==> src/rtl/pe_sched_pkg.sv <==
// Shared types and constants for the bit-column PE scheduler.
// Latency: n/a (package). Backpressure: n/a.
// Optional perf counters are enabled by defining PE_SCHED_PERF_EN.
package pe_sched_pkg;

  localparam int NUM_LANES_DEF = 4;
  localparam int SHIFT_W_DEF   = 3;
  localparam int PERF_W        = 16;

  localparam logic [1:0] ACC_EN_8   = 2'd0;
  localparam logic [1:0] ACC_EN_16  = 2'd1;
  localparam logic [1:0] ACC_EN_32  = 2'd2;
  localparam logic [1:0] ACC_EN_RSV = 2'd3;

  typedef enum logic [1:0] {
    ST_IDLE  = 2'd0,
    ST_RUN   = 2'd1,
    ST_DRAIN = 2'd2,
    ST_RESP  = 2'd3
  } state_t;

  function automatic logic [PERF_W-1:0] sat_inc(input logic [PERF_W-1:0] v);
    return (&v) ? v : v + {{(PERF_W-1){1'b0}}, 1'b1};
  endfunction

endpackage

==> src/rtl/pe_sched_perf.sv <==
// Three saturating 16-bit activity counters for the PE scheduler.
// Latency: count visible the cycle after the event. Backpressure: none.
// Only instantiated when PE_SCHED_PERF_EN is defined.
module pe_sched_perf
  import pe_sched_pkg::*;
(
  input  logic              clk,
  input  logic              rstn,
  input  logic              clr,
  input  logic              inc_busy,
  input  logic              inc_stall,
  input  logic              inc_issue,
  output logic [PERF_W-1:0] perf_busy,
  output logic [PERF_W-1:0] perf_stall,
  output logic [PERF_W-1:0] perf_issue
);

  always_ff @(posedge clk) begin
    if (!rstn) begin
      perf_busy  <= '0;
      perf_stall <= '0;
      perf_issue <= '0;
    end else if (clr) begin
      perf_busy  <= '0;
      perf_stall <= '0;
      perf_issue <= '0;
    end else begin
      if (inc_busy)  perf_busy  <= sat_inc(perf_busy);
      if (inc_stall) perf_stall <= sat_inc(perf_stall);
      if (inc_issue) perf_issue <= sat_inc(perf_issue);
    end
  end

endmodule

==> src/rtl/pe_bitcol_sched.sv <==
// Per-PE scheduler: pops lockstep bit-column streams and drives the bit-serial PE.
// Latency: col_idx -> pe_shift_offset combinational; any lane not ready stalls all lanes.
// Response held until rsp_ready. PE_SCHED_PERF_EN adds perf_busy/perf_stall/perf_issue.
module pe_bitcol_sched
  import pe_sched_pkg::*;
#(
  parameter int NUM_LANES = NUM_LANES_DEF,
  parameter int SHIFT_W   = SHIFT_W_DEF
) (
  input  logic                         clk,
  input  logic                         rstn,
  input  logic                         cmd_valid,
  output logic                         cmd_ready,
  input  logic [1:0]                   cmd_acc_en,
  input  logic                         cmd_sign_en,
  input  logic [NUM_LANES-1:0]         cmd_lane_empty,
  input  logic [NUM_LANES-1:0]         col_valid,
  input  logic [NUM_LANES*SHIFT_W-1:0] col_idx,
  input  logic [NUM_LANES-1:0]         col_last,
  output logic [NUM_LANES-1:0]         col_ready,
  output logic [NUM_LANES*SHIFT_W-1:0] pe_shift_offset,
  output logic                         pe_weight_valid,
  output logic                         pe_act_valid,
  output logic                         pe_sign_en,
  output logic [1:0]                   pe_acc_en,
  output logic [NUM_LANES-1:0]         pe_zcip_done,
  input  logic                         pe_done,
  output logic                         rsp_valid,
  input  logic                         rsp_ready,
`ifdef PE_SCHED_PERF_EN
  output logic [PERF_W-1:0]            perf_busy,
  output logic [PERF_W-1:0]            perf_stall,
  output logic [PERF_W-1:0]            perf_issue,
`endif
  output logic                         busy
);

  state_t                       state;
  logic [NUM_LANES-1:0]         fin;
  logic [1:0]                   acc_q;
  logic                         sign_q;
  logic [NUM_LANES*SHIFT_W-1:0] shift_hold;
  logic [NUM_LANES*SHIFT_W-1:0] shift_issue;
  logic [NUM_LANES-1:0]         fin_nxt;
  logic                         in_run;
  logic                         issue;

  assign in_run = (state == ST_RUN);
  // Finished lanes count as ready so the remaining lanes keep stepping together.
  assign issue  = in_run && (&(col_valid | fin));

  always_comb begin
    shift_issue = '0;
    for (int i = 0; i < NUM_LANES; i++) begin
      shift_issue[i*SHIFT_W +: SHIFT_W] = fin[i] ? '0 : col_idx[i*SHIFT_W +: SHIFT_W];
    end
  end

  // On issue every non-fin lane is popped, so its col_last marks it finished.
  assign fin_nxt = fin | (col_last & ~fin);

  assign cmd_ready       = (state == ST_IDLE);
  assign busy            = (state != ST_IDLE);
  assign col_ready       = issue ? ~fin : '0;
  assign pe_shift_offset = issue ? shift_issue : shift_hold;
  assign pe_weight_valid = issue || (state == ST_DRAIN);
  assign pe_act_valid    = in_run || (state == ST_DRAIN);
  assign pe_zcip_done    = fin;
  assign pe_sign_en      = busy & sign_q;
  assign pe_acc_en       = busy ? acc_q : 2'b00;
  assign rsp_valid       = (state == ST_RESP);

  always_ff @(posedge clk) begin
    if (!rstn) begin
      state      <= ST_IDLE;
      fin        <= '0;
      acc_q      <= ACC_EN_8;
      sign_q     <= 1'b0;
      shift_hold <= '0;
    end else begin
      case (state)
        ST_IDLE: begin
          if (cmd_valid) begin
            acc_q  <= cmd_acc_en;
            sign_q <= cmd_sign_en;
            fin    <= cmd_lane_empty;
            state  <= (&cmd_lane_empty) ? ST_DRAIN : ST_RUN;
          end
        end
        ST_RUN: begin
          if (issue) begin
            fin        <= fin_nxt;
            shift_hold <= shift_issue;
            if (&fin_nxt) state <= ST_DRAIN;
          end
        end
        ST_DRAIN: begin
          if (pe_done) state <= ST_RESP;
        end
        ST_RESP: begin
          if (rsp_ready) begin
            state <= ST_IDLE;
            fin   <= '0;
          end
        end
        default: state <= ST_IDLE;
      endcase
    end
  end

`ifdef PE_SCHED_PERF_EN
  pe_sched_perf u_perf (
    .clk        (clk),
    .rstn       (rstn),
    .clr        (cmd_valid & cmd_ready),
    .inc_busy   (busy),
    .inc_stall  (in_run & ~issue),
    .inc_issue  (issue),
    .perf_busy  (perf_busy),
    .perf_stall (perf_stall),
    .perf_issue (perf_issue)
  );
`endif

endmodule

==> config.mk <==
export PLATFORM = asap7
export DESIGN_NAME = pe_bitcol_sched
export DESIGN_NICKNAME = d
export VERILOG_FILES = /design/src/rtl/pe_sched_pkg.sv /design/src/rtl/pe_sched_perf.sv /design/src/rtl/pe_bitcol_sched.sv
export SDC_FILE = /design/constraint.sdc
export NUM_CORES = 1
export LEC_CHECK = 0
export BUFFER_PORTS_ARGS = -buffer_cell BUFx2_ASAP7_75t_R
export CORE_MARGIN = 1
export CORE_UTILIZATION = 36
export CORNER = TC
export DETAILED_ROUTE_END_ITERATION = 16
export MAX_ROUTING_LAYER = M5
export PLACE_DENSITY_LB_ADDON = 0.1
export SETUP_SLACK_MARGIN = 50.0
export SYNTH_ARGS = -nofsm -noshare
export SYNTH_HDL_FRONTEND = slang
export SYNTH_SLANG_ARGS = --single-unit
==> constraint.sdc <==
# times in ps, capacitances in fF
create_clock -name clk -period 290 [get_ports clk]
set_input_delay 14.5 -clock clk [delete_from_list [all_inputs] [get_ports clk]]
set_output_delay 14.5 -clock clk [all_outputs]
set_load 2 [all_outputs]
# Word-level counts from Yosys, hierarchy flattened
# Index checks and enable logic that the tools add are counted.
# classes
add_sub_neg	0
multipliers	0
div_mod_pow	0
order_cmp	0
eq_ne	8
shifts	0
n_mux	18
bitwise_logic	5
reduce_logical	12
# op_table
op	count
4-bit two-way mux	4
4-bit AND reduction	4
2-bit two-way mux	7
12-bit two-way mux	1
3-bit two-way mux	4
4-bit case mux with 3 select lines	1
4-bit OR	2
2-bit case mux with 4 select lines	1
2-bit by 1-bit != test with 1-bit output, second input constant	3
5-bit AND reduction	1
4-bit AND	1
2-bit == test, second input constant	2
2-bit != test, second input constant	2
4-bit inverter	1
3-bit nonzero test	1
2-bit by 1-bit == test with 1-bit output, second input constant	1
2-bit logical NOT	1
1-bit logical OR	2
2-bit AND reduction	1
2-bit nonzero test	1
1-bit AND	1
1-bit logical AND	1
# word_totals
register_bits	21
latchBits	0
mem_bits_rw	0
mem_bits_ro	0
inputBits	32
output_inout_bits	28
wordCells	48
memories	0

# Longest topological paths before layout
# Gate-level depths: netlist (run 1).
# depth
word_depth	7
mapped_depth	7

# Worst setup path after synthesis (run 1)
# OpenSTA, ideal clock, no wires.
# synth_path
kind	reg-to-output
start	register fin[2] (netlist: pe_zcip_done[2])
end	output port pe_shift_offset[11]
t_arrival_ps	225.6
required_time_ps	275.5
setup_slack_ps	49.9
path_stages_with_launch	7
cell_sequence	DFFHQNx1 -> INVx2 -> OAI22x1 -> NOR3x1 -> BUFx3 -> BUFx3 -> OA21x2
# synth_between
elab_chain_len	4
# synth_lines
element	line_no	text
start: declaration	pe_bitcol_sched.sv:39	logic [NUM_LANES-1:0] fin;
start signal: assignment	pe_bitcol_sched.sv:86	fin <= cmd_lane_empty;
start signal: assignment	pe_bitcol_sched.sv:92	fin <= fin_nxt;
4-bit OR	pe_bitcol_sched.sv:50	assign issue = in_run && (&(col_valid | fin));
4-bit AND reduction	pe_bitcol_sched.sv:50	
1-bit logical AND	pe_bitcol_sched.sv:50	
12-bit two-way mux	n/a	
end: declaration	pe_bitcol_sched.sv:21	output logic [NUM_LANES*SHIFT_W-1:0] pe_shift_offset,
# Every way passes these cells.

# Worst setup path after layout (run 1)
# layout_path
start	register fin[0] (netlist: pe_zcip_done[0])
end	output port pe_shift_offset[5]
# Same word-level chain as after synthesis.

==> results.txt, run 1 <==
Share of flip-flops with an asynchronous set or reset = 0%
Core Region = 46.7 um2
I/O pin count = 60
Overall Global Routing Usage = 8.71%
R2r setup slk = 51 ps
Starting Density = 37.7%
Slew Viols, Final = 0
Cts bufs inserted = 3
Pwr/cell area = 15600 mW/mm2
Crit. End Element = output pin
Setup crit start = pe_zcip_done[0]$_SDFFE_PN0P_
Tot Pwr = 0.398 mW
Maximum root-to-sink buffer count = 2
Sequential-to-total area share from yosys stat = 34.9%
Synth warn = 1
Nature of the critical path startpoint = register
H-tree levels = 1
Die height = 8.99 um
Worst hold start = cmd_acc_en[1]
Critical path fanouts, max = 6
DR iter-0 viols = 28
FF+latch area = 6.14 um2
Worst slew pin tran = 65.5 ps
CTS tree = built
Hold slack = 8.66 ps
Syn Area/Cell = 0.122 um2
Vias in the first global route = 1554
Final Hold Viols = 0
Die area = 80.7 um2
Max Cap Viol = 0
Final setup vio count = 0
Final #Nets = 251
DR WL/cell = 1.59 um
Crit-path cells = INVx2, OAI22x1, OR3x2, AO21x1, OA21x2, BUFx3
Synthesized net count = 176
Dpl hpwl = 322 um
Drt pass-1 iters = 2
CP arrival = 267 ps
Clock sink count = 21
First-pass GRT wire length = 686 um
Antenna diodes = 0
Final core occ = 54.6%
Pleak = 27.2 nW
Die X = 8.99 um
RSZ-0062 raised after global routing = yes
Bufs and invs on worst path = 2
Fillers = 291
Fmax = 3550 MHz
M4 wire len = 40 um
Delay-heaviest family, CP = compound AO/OA/AOI/OAI gates
Multi-input logic area = 9.72 um2
Yosys top cell area share = 34.9%
DRT M2 WL = 169 um
Required time of the critical path = 276 ps
Placed insts = 246
Worst setup path class = register to output pin
Final Non-Filler Cells = 268
Largest area contributor in the synthesized netlist = DFFHQNx1
Status = finished, final reports clean
Clock-pin slew on the worst setup and hold paths = 38 ps
Synthesis-to-finish area growth = 44.9%
Flops & latches, synth = 21
Vias per inst = 5.97
DRT Wirelength = 427 um
Synth area leaders = DFFHQNx1, OA211x2, AO21x1
Minimum clock period = 282 ps
Routed Antenna Nets = 0
Skew-Pair Late Insertion Delay = 48 ps
WP depth = 6
VDD IR-drop max = 3170 uV
Final clock skew = 3.81 ps
Final period util = 97.2%
Yosys cell types = 25
Standard-cell rows = 25
Setup_tns = 0 ps
Max_slew headroom = 79.5%
Routability congestion estimate = 0.589
DRC viols = 0
Crit-path max cell delay = 65 ps
Reg2reg path depth = 7
Hold Crit Depth = 3
Largest net degree at the start of global routing = 23
Highest routed layer = M5
CP max-delay cell = DFFHQNx1
M3 Wirelength = 191 um
Cells after Synth = 144
Hold Path Class = input port to register
Total grt overflow = 0
Syn Std Cell Area = 17.6 um2
# port buffers = 59
R2R Path Start = pe_zcip_done[3]$_SDFFE_PN0P_
Primary FF master, synth = DFFHQNx1
Share of layout cells above drive strength 1 = 61.9%
Via count = 1600
Clock root buffer = BUFx2
-- stage by stage --
stage / setup slack [ps] / area [um2]
after floorplan: 51.4 / 17.6
after global placement: 27.3 / 22.7
after CTS: 7.90 / 24.8
final: 8.10 / 25.5
after detailed placement: 27.1 / 22.7
after global routing: 0.402 / 25.5
-- state kept, by name (all words and copies together), names as in the netlist --
signal / cells
acc_q: 2
shift_hold: 12
sign_q: 1
state: 2
pe_zcip_done: 4
-- worst register-to-register path, stage by stage (launching register included) --
cell      delay [ps]
DFFHQNx1          65
INVx2             13
OAI22x1           28
NOR3x1            30
BUFx6f            30
BUFx3             23
OA21x2            23
OA211x2           31
-- cell usage after synthesis (2+ instances only) --
| library cell | count |
|---|---|
| BUFx2 | 4 |
| NOR2x1 | 4 |
| DFFHQNx1 | 21 |
| OA211x2 | 19 |
| AO21x1 | 24 |
| AOI21x1 | 2 |
| OAI22x1 | 4 |
| INVx1 | 16 |
| INVx2 | 5 |
| BUFx3 | 4 |
| OA21x2 | 16 |
| AND2x2 | 8 |
| NAND2x1 | 5 |
-- where the power goes --
part	internal (mW)	total [mW]	switching, mW	leakage, nW
Combinational	0.117	0.221	0.104	22.0
Clock	0.0251	0.0527	0.0276	0.512
Sequential	0.114	0.124	0.0105	4.72
Total	0.255	0.398	0.142	27.2
-- logic make-up (layout without fill, tap and decap cells) --
kind of cell / Yosys count / after routing / share of synthesized area (%)
flops: 21 / 21 / 34.9
compound gates: 69 / 69 / 41.9
buf+inv: 31 / 104 / 10.8
xor+xnor: 1 / 1 / 0.913
simple gates: 22 / 23 / 11.5
-- area by class of cell --
type / instances / area share [%]
sequential: 21 / 24.1
tap: 50 / 5.73
timing repair buffer: 79 / 26.4
clock buffer: 4 / 1.66
inverter: 21 / 3.89
multi-input combinational: 93 / 38.2
-- path summary, 6_finish.rpt --
check | endpoint
max | pe_shift_offset[5]
min | acc_q[1]$_SDFFE_PN0P_
max reg2reg | pe_zcip_done[0]$_SDFFE_PN0P_
min reg2reg | shift_hold[11]$_SDFFE_PN0P_
-- cells in the final DEF (no fill, tap or decap), drive strengths merged, types with 2 or more instances in the layout --
| master | Yosys | layout |
|---|---|---|
| AND2 | 8 | 8 |
| AO21 | 24 | 24 |
| AOI21 | 2 | 2 |
| BUF | 10 | 83 |
| DFFHQN | 21 | 21 |
| INV | 21 | 21 |
| NAND2 | 5 | 5 |
| NOR2 | 4 | 4 |
| OA21 | 16 | 16 |
| OA211 | 19 | 19 |
| OAI22 | 4 | 4 |
| OR3 | 1 | 2 |
-- timing repair --
| action | in CTS | in global routing |
|---|---|---|
| setup buffers | 10 | 3 |
| endpoints found under the hold margin | 4 | 0 |
| pin swaps | 3 | 3 |
| resized for setup | 17 | 10 |
| cloned | 1 | 0 |
| setup endpoints to repair | 32 | 25 |
| hold buffers | 4 | 0 |
-- per-layer routing --
metal,vias to the layer above,track usage (%)
M1,655,-
M2,810,14.6
M3,99,12.9
M4,36,2.52
M5,0,2.58
M6,0,-
M7,-,-
No activity file was read; power rests on OpenSTA's default activity.
==> run 2: changes to the inputs <==
- CORE_UTILIZATION: 36 -> 47
- SKIP_CTS_REPAIR_TIMING: unset -> 1
==> run 2 against run 1 <==
Effect of this change:
- the flow now finishes with violations (setup timing)
- sequential share of layout area is 0.87 points higher
- register-to-register slack improved by 4 ps
- die area is 18% lower
- critical path type unchanged
- sequential power rose by 3%
- first-iteration DRC count decreased by 29%
- largest cell class unchanged
- setup slack got worse by 13 ps
- non-clock buffer count fell by 5
- maximum frequency down 4.6%
- largest power group unchanged
==> results.txt, run 2 (same netlist as run 1, synthesis figures left out) <==
H-tree levels = 1 (unchanged)
Via count = 1599 (was 1600)
Setup ws final = -5.37 ps (was 8.10 ps)
Max reg flops = 12 (unchanged)
Standard-cell rows = 22 (was 25)
Synthesis-to-finish area growth = 40.2% (was 44.9%)
DR iter-0 viols = 20 (was 28)
Top reg by flops = shift_hold (unchanged)
I/O pin count = 60 (unchanged)
Max Cap Viol = 0 (unchanged)
Total grt overflow = 0 (unchanged)
Die height = 8.11 um (was 8.99 um)
Hold slack = 0.904 ps (was 8.66 ps)
Commonest non-fill, non-tap cell in the layout = BUFx2 (unchanged)
Final period util = 102% (was 97.2%)
Minimum clock period = 295 ps (was 282 ps)
DRT Wirelength = 412 um (was 427 um)
Clock root buffer = BUFx2 (unchanged)
Starting Density = 48.9% (was 37.7%)
Cts bufs inserted = 3 (unchanged)
Die X = 8.11 um (was 8.99 um)
Final Hold Viols = 0 (unchanged)
Routability congestion estimate = 0.572 (was 0.589)
DRC viols = 0 (unchanged)
Final #Nets = 246 (was 251)
# port buffers = 59 (unchanged)
Core Region = 35.9 um2 (was 46.7 um2)
Clock-pin slew on the worst setup and hold paths = 37 ps (was 38 ps)
Tot Pwr = 0.388 mW (was 0.398 mW)
Final clock skew = 3.58 ps (was 3.81 ps)
Critical path fanouts, max = 6 (unchanged)
Overall Global Routing Usage = 9.58% (was 8.71%)
Reg2reg path depth = 6 (was 7)
Clock sink count = 21 (unchanged)
Worst slew pin tran = 67.5 ps (was 65.5 ps)
Required time of the critical path = 276 ps (about the same)
First-pass GRT wire length = 634 um (was 686 um)
Slew Viols, Final = 0 (unchanged)
Pleak = 25.8 nW (was 27.2 nW)
Fillers = 220 (was 291)
Fmax = 3390 MHz (was 3550 MHz)
Commonest non-fill, non-tap cells in the layout = BUFx2, AO21x1, OA211x2, DFFHQNx1 (was BUFx2, AO21x1, DFFHQNx1)
Largest net degree at the start of global routing = 23 (unchanged)
Share of layout cells above drive strength 1 = 61.5% (was 61.9%)
Failing checks = setup timing
Status = finished with violations (was finished, final reports clean)
Vias per inst = 6.22 (was 5.97)
Vias in the first global route = 1510 (was 1554)
Final setup vio count = 12 (was 0)
Final core occ = 68.5% (was 54.6%)
Hold Crit Depth = 3 (unchanged)
Skew-Pair Late Insertion Delay = 48 ps (about the same)
Crit. End Element = output pin (unchanged)
Setup_tns = -55.5 ps (was 0 ps)
Pre-CTS WS = 25.4 ps (was 27.1 ps)
Drt pass-1 iters = 2 (unchanged)
CTS tree = built (unchanged)
Hold Path Class = input port to register (unchanged)
CP arrival = 281 ps (was 267 ps)
RSZ-0062 raised after global routing = yes (unchanged)
Nature of the critical path startpoint = register (unchanged)
Routed Antenna Nets = 0 (unchanged)
Max_slew headroom = 78.9% (was 79.5%)
Dpl hpwl = 306 um (was 322 um)
Maximum root-to-sink buffer count = 2 (unchanged)
Pwr/cell area = 15800 mW/mm2 (was 15600 mW/mm2)
Die area = 65.8 um2 (was 80.7 um2)
Antenna diodes = 0 (unchanged)
Worst setup path class = register to output pin (unchanged)
VDD IR-drop max = 4150 uV (was 3170 uV)
DR WL/cell = 1.60 um (was 1.59 um)
-- run 2: metal layers --
metal	wire (um)	GRT usage, %
M5	29	4.00
M3	187	14.2
M7	0	-
M6	0	-
M2	167	15.2
M4	28	2.62
-- run 2: path summary, 6_finish.rpt --
path	start	to	slack, ps
max	pe_zcip_done[0]$_SDFFE_PN0P_	pe_shift_offset[7]	-5
min	rsp_ready	state[1]$_SDFFE_PN0P_	0.9
max reg2reg	pe_zcip_done[0]$_SDFFE_PN0P_	pe_zcip_done[1]$_SDFFE_PN0P_	55
min reg2reg	shift_hold[2]$_SDFFE_PN0P_	shift_hold[2]$_SDFFE_PN0P_	75
-- run 2: area by class of cell --
cell class | count | area, um2 | area share, %
clock buffers | 4 | 0.423 | 1.72
well taps | 44 | 1.28 | 5.21
inverters | 21 | 0.991 | 4.03
repair buffers | 74 | 6.11 | 24.8
flip-flops and latches | 21 | 6.15 | 25.0
multi-input cells | 93 | 9.67 | 39.3
-- run 2: power by group --
group          switching, mW  total, mW  internal [mW]
Combinational         0.0992      0.208          0.109
Sequential            0.0143      0.128          0.114
Clock                 0.0271     0.0522         0.0251
Total                  0.141      0.388          0.248
-- run 2: critical path: stages, from the launching register on --
cell      delay (ps)
DFFHQNx1          70
INVx2             21
OAI22x1           25
OR3x2             50
AO21x1            28
OA21x2            18
BUFx3             19
-- run 2: stage by stage --
stage,cells,cell area [um2]
after floorplan,144,17.6
after global placement,240,22.5
after detailed placement,240,22.5
after CTS,244,22.9
after global routing,257,24.6
final,257,24.6
==> run 3: changes to the inputs <==
- CORE_UTILIZATION: 47 -> 48
==> run 3 against run 2 <==
Effect of this change:
- the run ends with hold timing, setup timing unresolved
- critical path depth increased by 1
- die area decreased by 1.6%
- sequential share of layout area decreased by 1.4 points
- clock skew increased by 1.5 ps
- cell count increased by 3.9%
- via count increased by 5.7%
- critical path type unchanged
- non-clock buffer count increased by 9
- global-route usage increased by 0.30 points
- largest cell class unchanged
- sequential power about the same
- sequential cell count unchanged
==> results.txt, run 3 (same netlist as run 1, synthesis figures left out) <==
Status = finished with violations (unchanged)
Failing checks = hold timing, setup timing (was setup timing)
DP Area = 22.5 um2 (about the same)
Routed Antenna Nets = 0 (unchanged)
Crit-path cells = INVx2, OAI22x1, NOR3x1, BUFx3, BUFx6f, OA21x2, BUFx3 (was INVx2, OAI22x1, OR3x2, AO21x1, OA21x2, BUFx3)
Share of layout cells above drive strength 1 = 63.2% (was 61.5%)
Total internal power = 0.257 mW (was 0.248 mW)
Final setup vio count = 16 (was 12)
DRC viols = 0 (unchanged)
Antenna diodes = 0 (unchanged)
Die area = 64.8 um2 (was 65.8 um2)
DR WL/cell = 1.63 um (was 1.60 um)
CTS tree = built (unchanged)
Cts bufs inserted = 3 (unchanged)
I/O pin count = 60 (unchanged)
Synthesis-to-finish area growth = 48.0% (was 40.2%)
Setup ws final = -9.96 ps (was -5.37 ps)
Clock root buffer = BUFx2 (unchanged)
# port buffers = 59 (unchanged)
Final Hold Viols = 1 (was 0)
M3 Wirelength = 218 um (was 187 um)
CP max-delay cell = DFFHQNx1 (unchanged)
Combinational power share = 58.8% (was 53.5%)
Most common cell on crit path = BUFx3
Pleak = 29.2 nW (was 25.8 nW)
Hold Path Class = input port to register (unchanged)
Dpl hpwl = 313 um (was 306 um)
Fmax = 3330 MHz (was 3390 MHz)
Vias per inst = 6.33 (was 6.22)
Standard-cell rows = 22 (unchanged)
Starting Density = 49.3% (was 48.9%)
Clock-pin slew on the worst setup and hold paths = 38 ps (was 37 ps)
Final clock skew = 5.06 ps (was 3.58 ps)
Via count = 1690 (was 1599)
Hold slack = -1.00 ps (was 0.904 ps)
Vias in the first global route = 1592 (was 1510)
DRT Wirelength = 435 um (was 412 um)
Crit-path max cell delay = 71 ps (was 70 ps)
Nature of the critical path startpoint = register (unchanged)
Core Region = 35.6 um2 (was 35.9 um2)
VDD IR-drop max = 4640 uV (was 4150 uV)
Top reg by flops = shift_hold (unchanged)
Routability congestion estimate = 0.556 (was 0.572)
Final period util = 103% (was 102%)
Commonest non-fill, non-tap cell in the layout = BUFx2 (unchanged)
Slew Viols, Final = 0 (unchanged)
M4 wire len = 35 um (was 28 um)
Max Cap Viol = 0 (unchanged)
Worst setup path class = register to output pin (unchanged)
Total grt overflow = 0 (unchanged)
H-tree levels = 1 (unchanged)
Commonest non-fill, non-tap cells in the layout = BUFx2, AO21x1, BUFx3 (was BUFx2, AO21x1, OA211x2, DFFHQNx1)
Drt pass-1 iters = 2 (unchanged)
RSZ-0062 raised after global routing = yes (unchanged)
DR iter-0 viols = 14 (was 20)
Largest net degree at the start of global routing = 30 (was 23)
Overall Global Routing Usage = 9.88% (was 9.58%)
Reg power frac = 31.1% (was 33.0%)
Clock network power share = 10.1% (was 13.5%)
Worst slew pin tran = 65.2 ps (was 67.5 ps)
Crit. End Element = output pin (unchanged)
Final #Nets = 256 (was 246)
Placed insts = 239 (was 240)
Required time of the critical path = 276 ps (about the same)
Sw Share = 36.3% (was 36.2%)
Tot Pwr = 0.403 mW (was 0.388 mW)
Die X = 8.05 um (was 8.11 um)
Max reg flops = 12 (unchanged)
DRT M2 WL = 156 um (was 167 um)
Critical path fanouts, max = 4 (was 6)
CP arrival = 285 ps (was 281 ps)
Skew-Pair Late Insertion Delay = 48 ps (about the same)
Clock sink count = 21 (unchanged)
Maximum root-to-sink buffer count = 2 (unchanged)
Die height = 8.05 um (was 8.11 um)
Net Switching = 0.146 mW (was 0.141 mW)
Minimum clock period = 300 ps (was 295 ps)
First-pass GRT wire length = 651 um (was 634 um)
Max_slew headroom = 79.6% (was 78.9%)
Pwr/cell area = 15500 mW/mm2 (was 15800 mW/mm2)
Design Area, Final = 26.0 um2 (was 24.6 um2)
Final Non-Filler Cells = 267 (was 257)
## run 3: worst paths after layout
check | startpoint | endpoint | slack, ps | cells past startpoint
setup / recovery | pe_zcip_done[3]$_SDFFE_PN0P_ | pe_shift_offset[1] | -10 | 7
hold reg to reg | shift_hold[9]$_SDFFE_PN0P_ | shift_hold[9]$_SDFFE_PN0P_ | 75 | 2
setup reg to reg | pe_zcip_done[3]$_SDFFE_PN0P_ | pe_zcip_done[2]$_SDFFE_PN0P_ | 34 | 7
hold / removal | rsp_ready | state[1]$_SDFFE_PN0P_ | -1 | 3
## run 3: critical path: cells and delay by family (launching register included)
kind / cells / cell delay, ps
buffers and inverters: 4 / 82
DFF: 1 / 71
AOI/OAI and AO/OA: 2 / 51
and+or+nand+nor: 1 / 32
## run 3: metrics by stage
stage	util (%)	setup TNS [ps]	setup slack, ps
2_1_floorplan	-	0	51.4
3_3_place_gp	63.1	0	31.9
3_5_place_dp	63.1	0	30.4
4_1_cts	64.0	-384	-27.6
5_1_grt	73.1	-147	-16.4
6_report	73.1	-40.5	-9.96
## run 3: power by group through the flow
stage | clock [mW] | sequential [mW] | combinational, mW
finish | 0.0405 | 0.125 | 0.237
global route | 0.0429 | 0.126 | 0.247
CTS | 0.0403 | 0.129 | 0.180
detailed placement | 0 | 0.134 | 0.179
global placement | 0 | 0.133 | 0.177
floorplan | 0 | 0.127 | 0.145
## run 3: final cells by class
class	instances	area [um2]
Multi-Input combinational cell	94	9.81
Tap cell	44	1.28
Clock buffer	4	0.292
Inverter	21	1.01
Fill cell	200	9.59
Timing Repair Buffer	83	7.48
Sequential cell	21	6.14
## run 3: metal layers
metal | GRT usage (%) | vias up | share of wire [%]
M1 | - | 666 | -
M2 | 14.5 | 868 | 36
M3 | 16.5 | 116 | 50
M4 | 2.14 | 40 | 8.0
M5 | 3.70 | 0 | 5.7
M6 | - | 0 | 0
M7 | - | - | 0
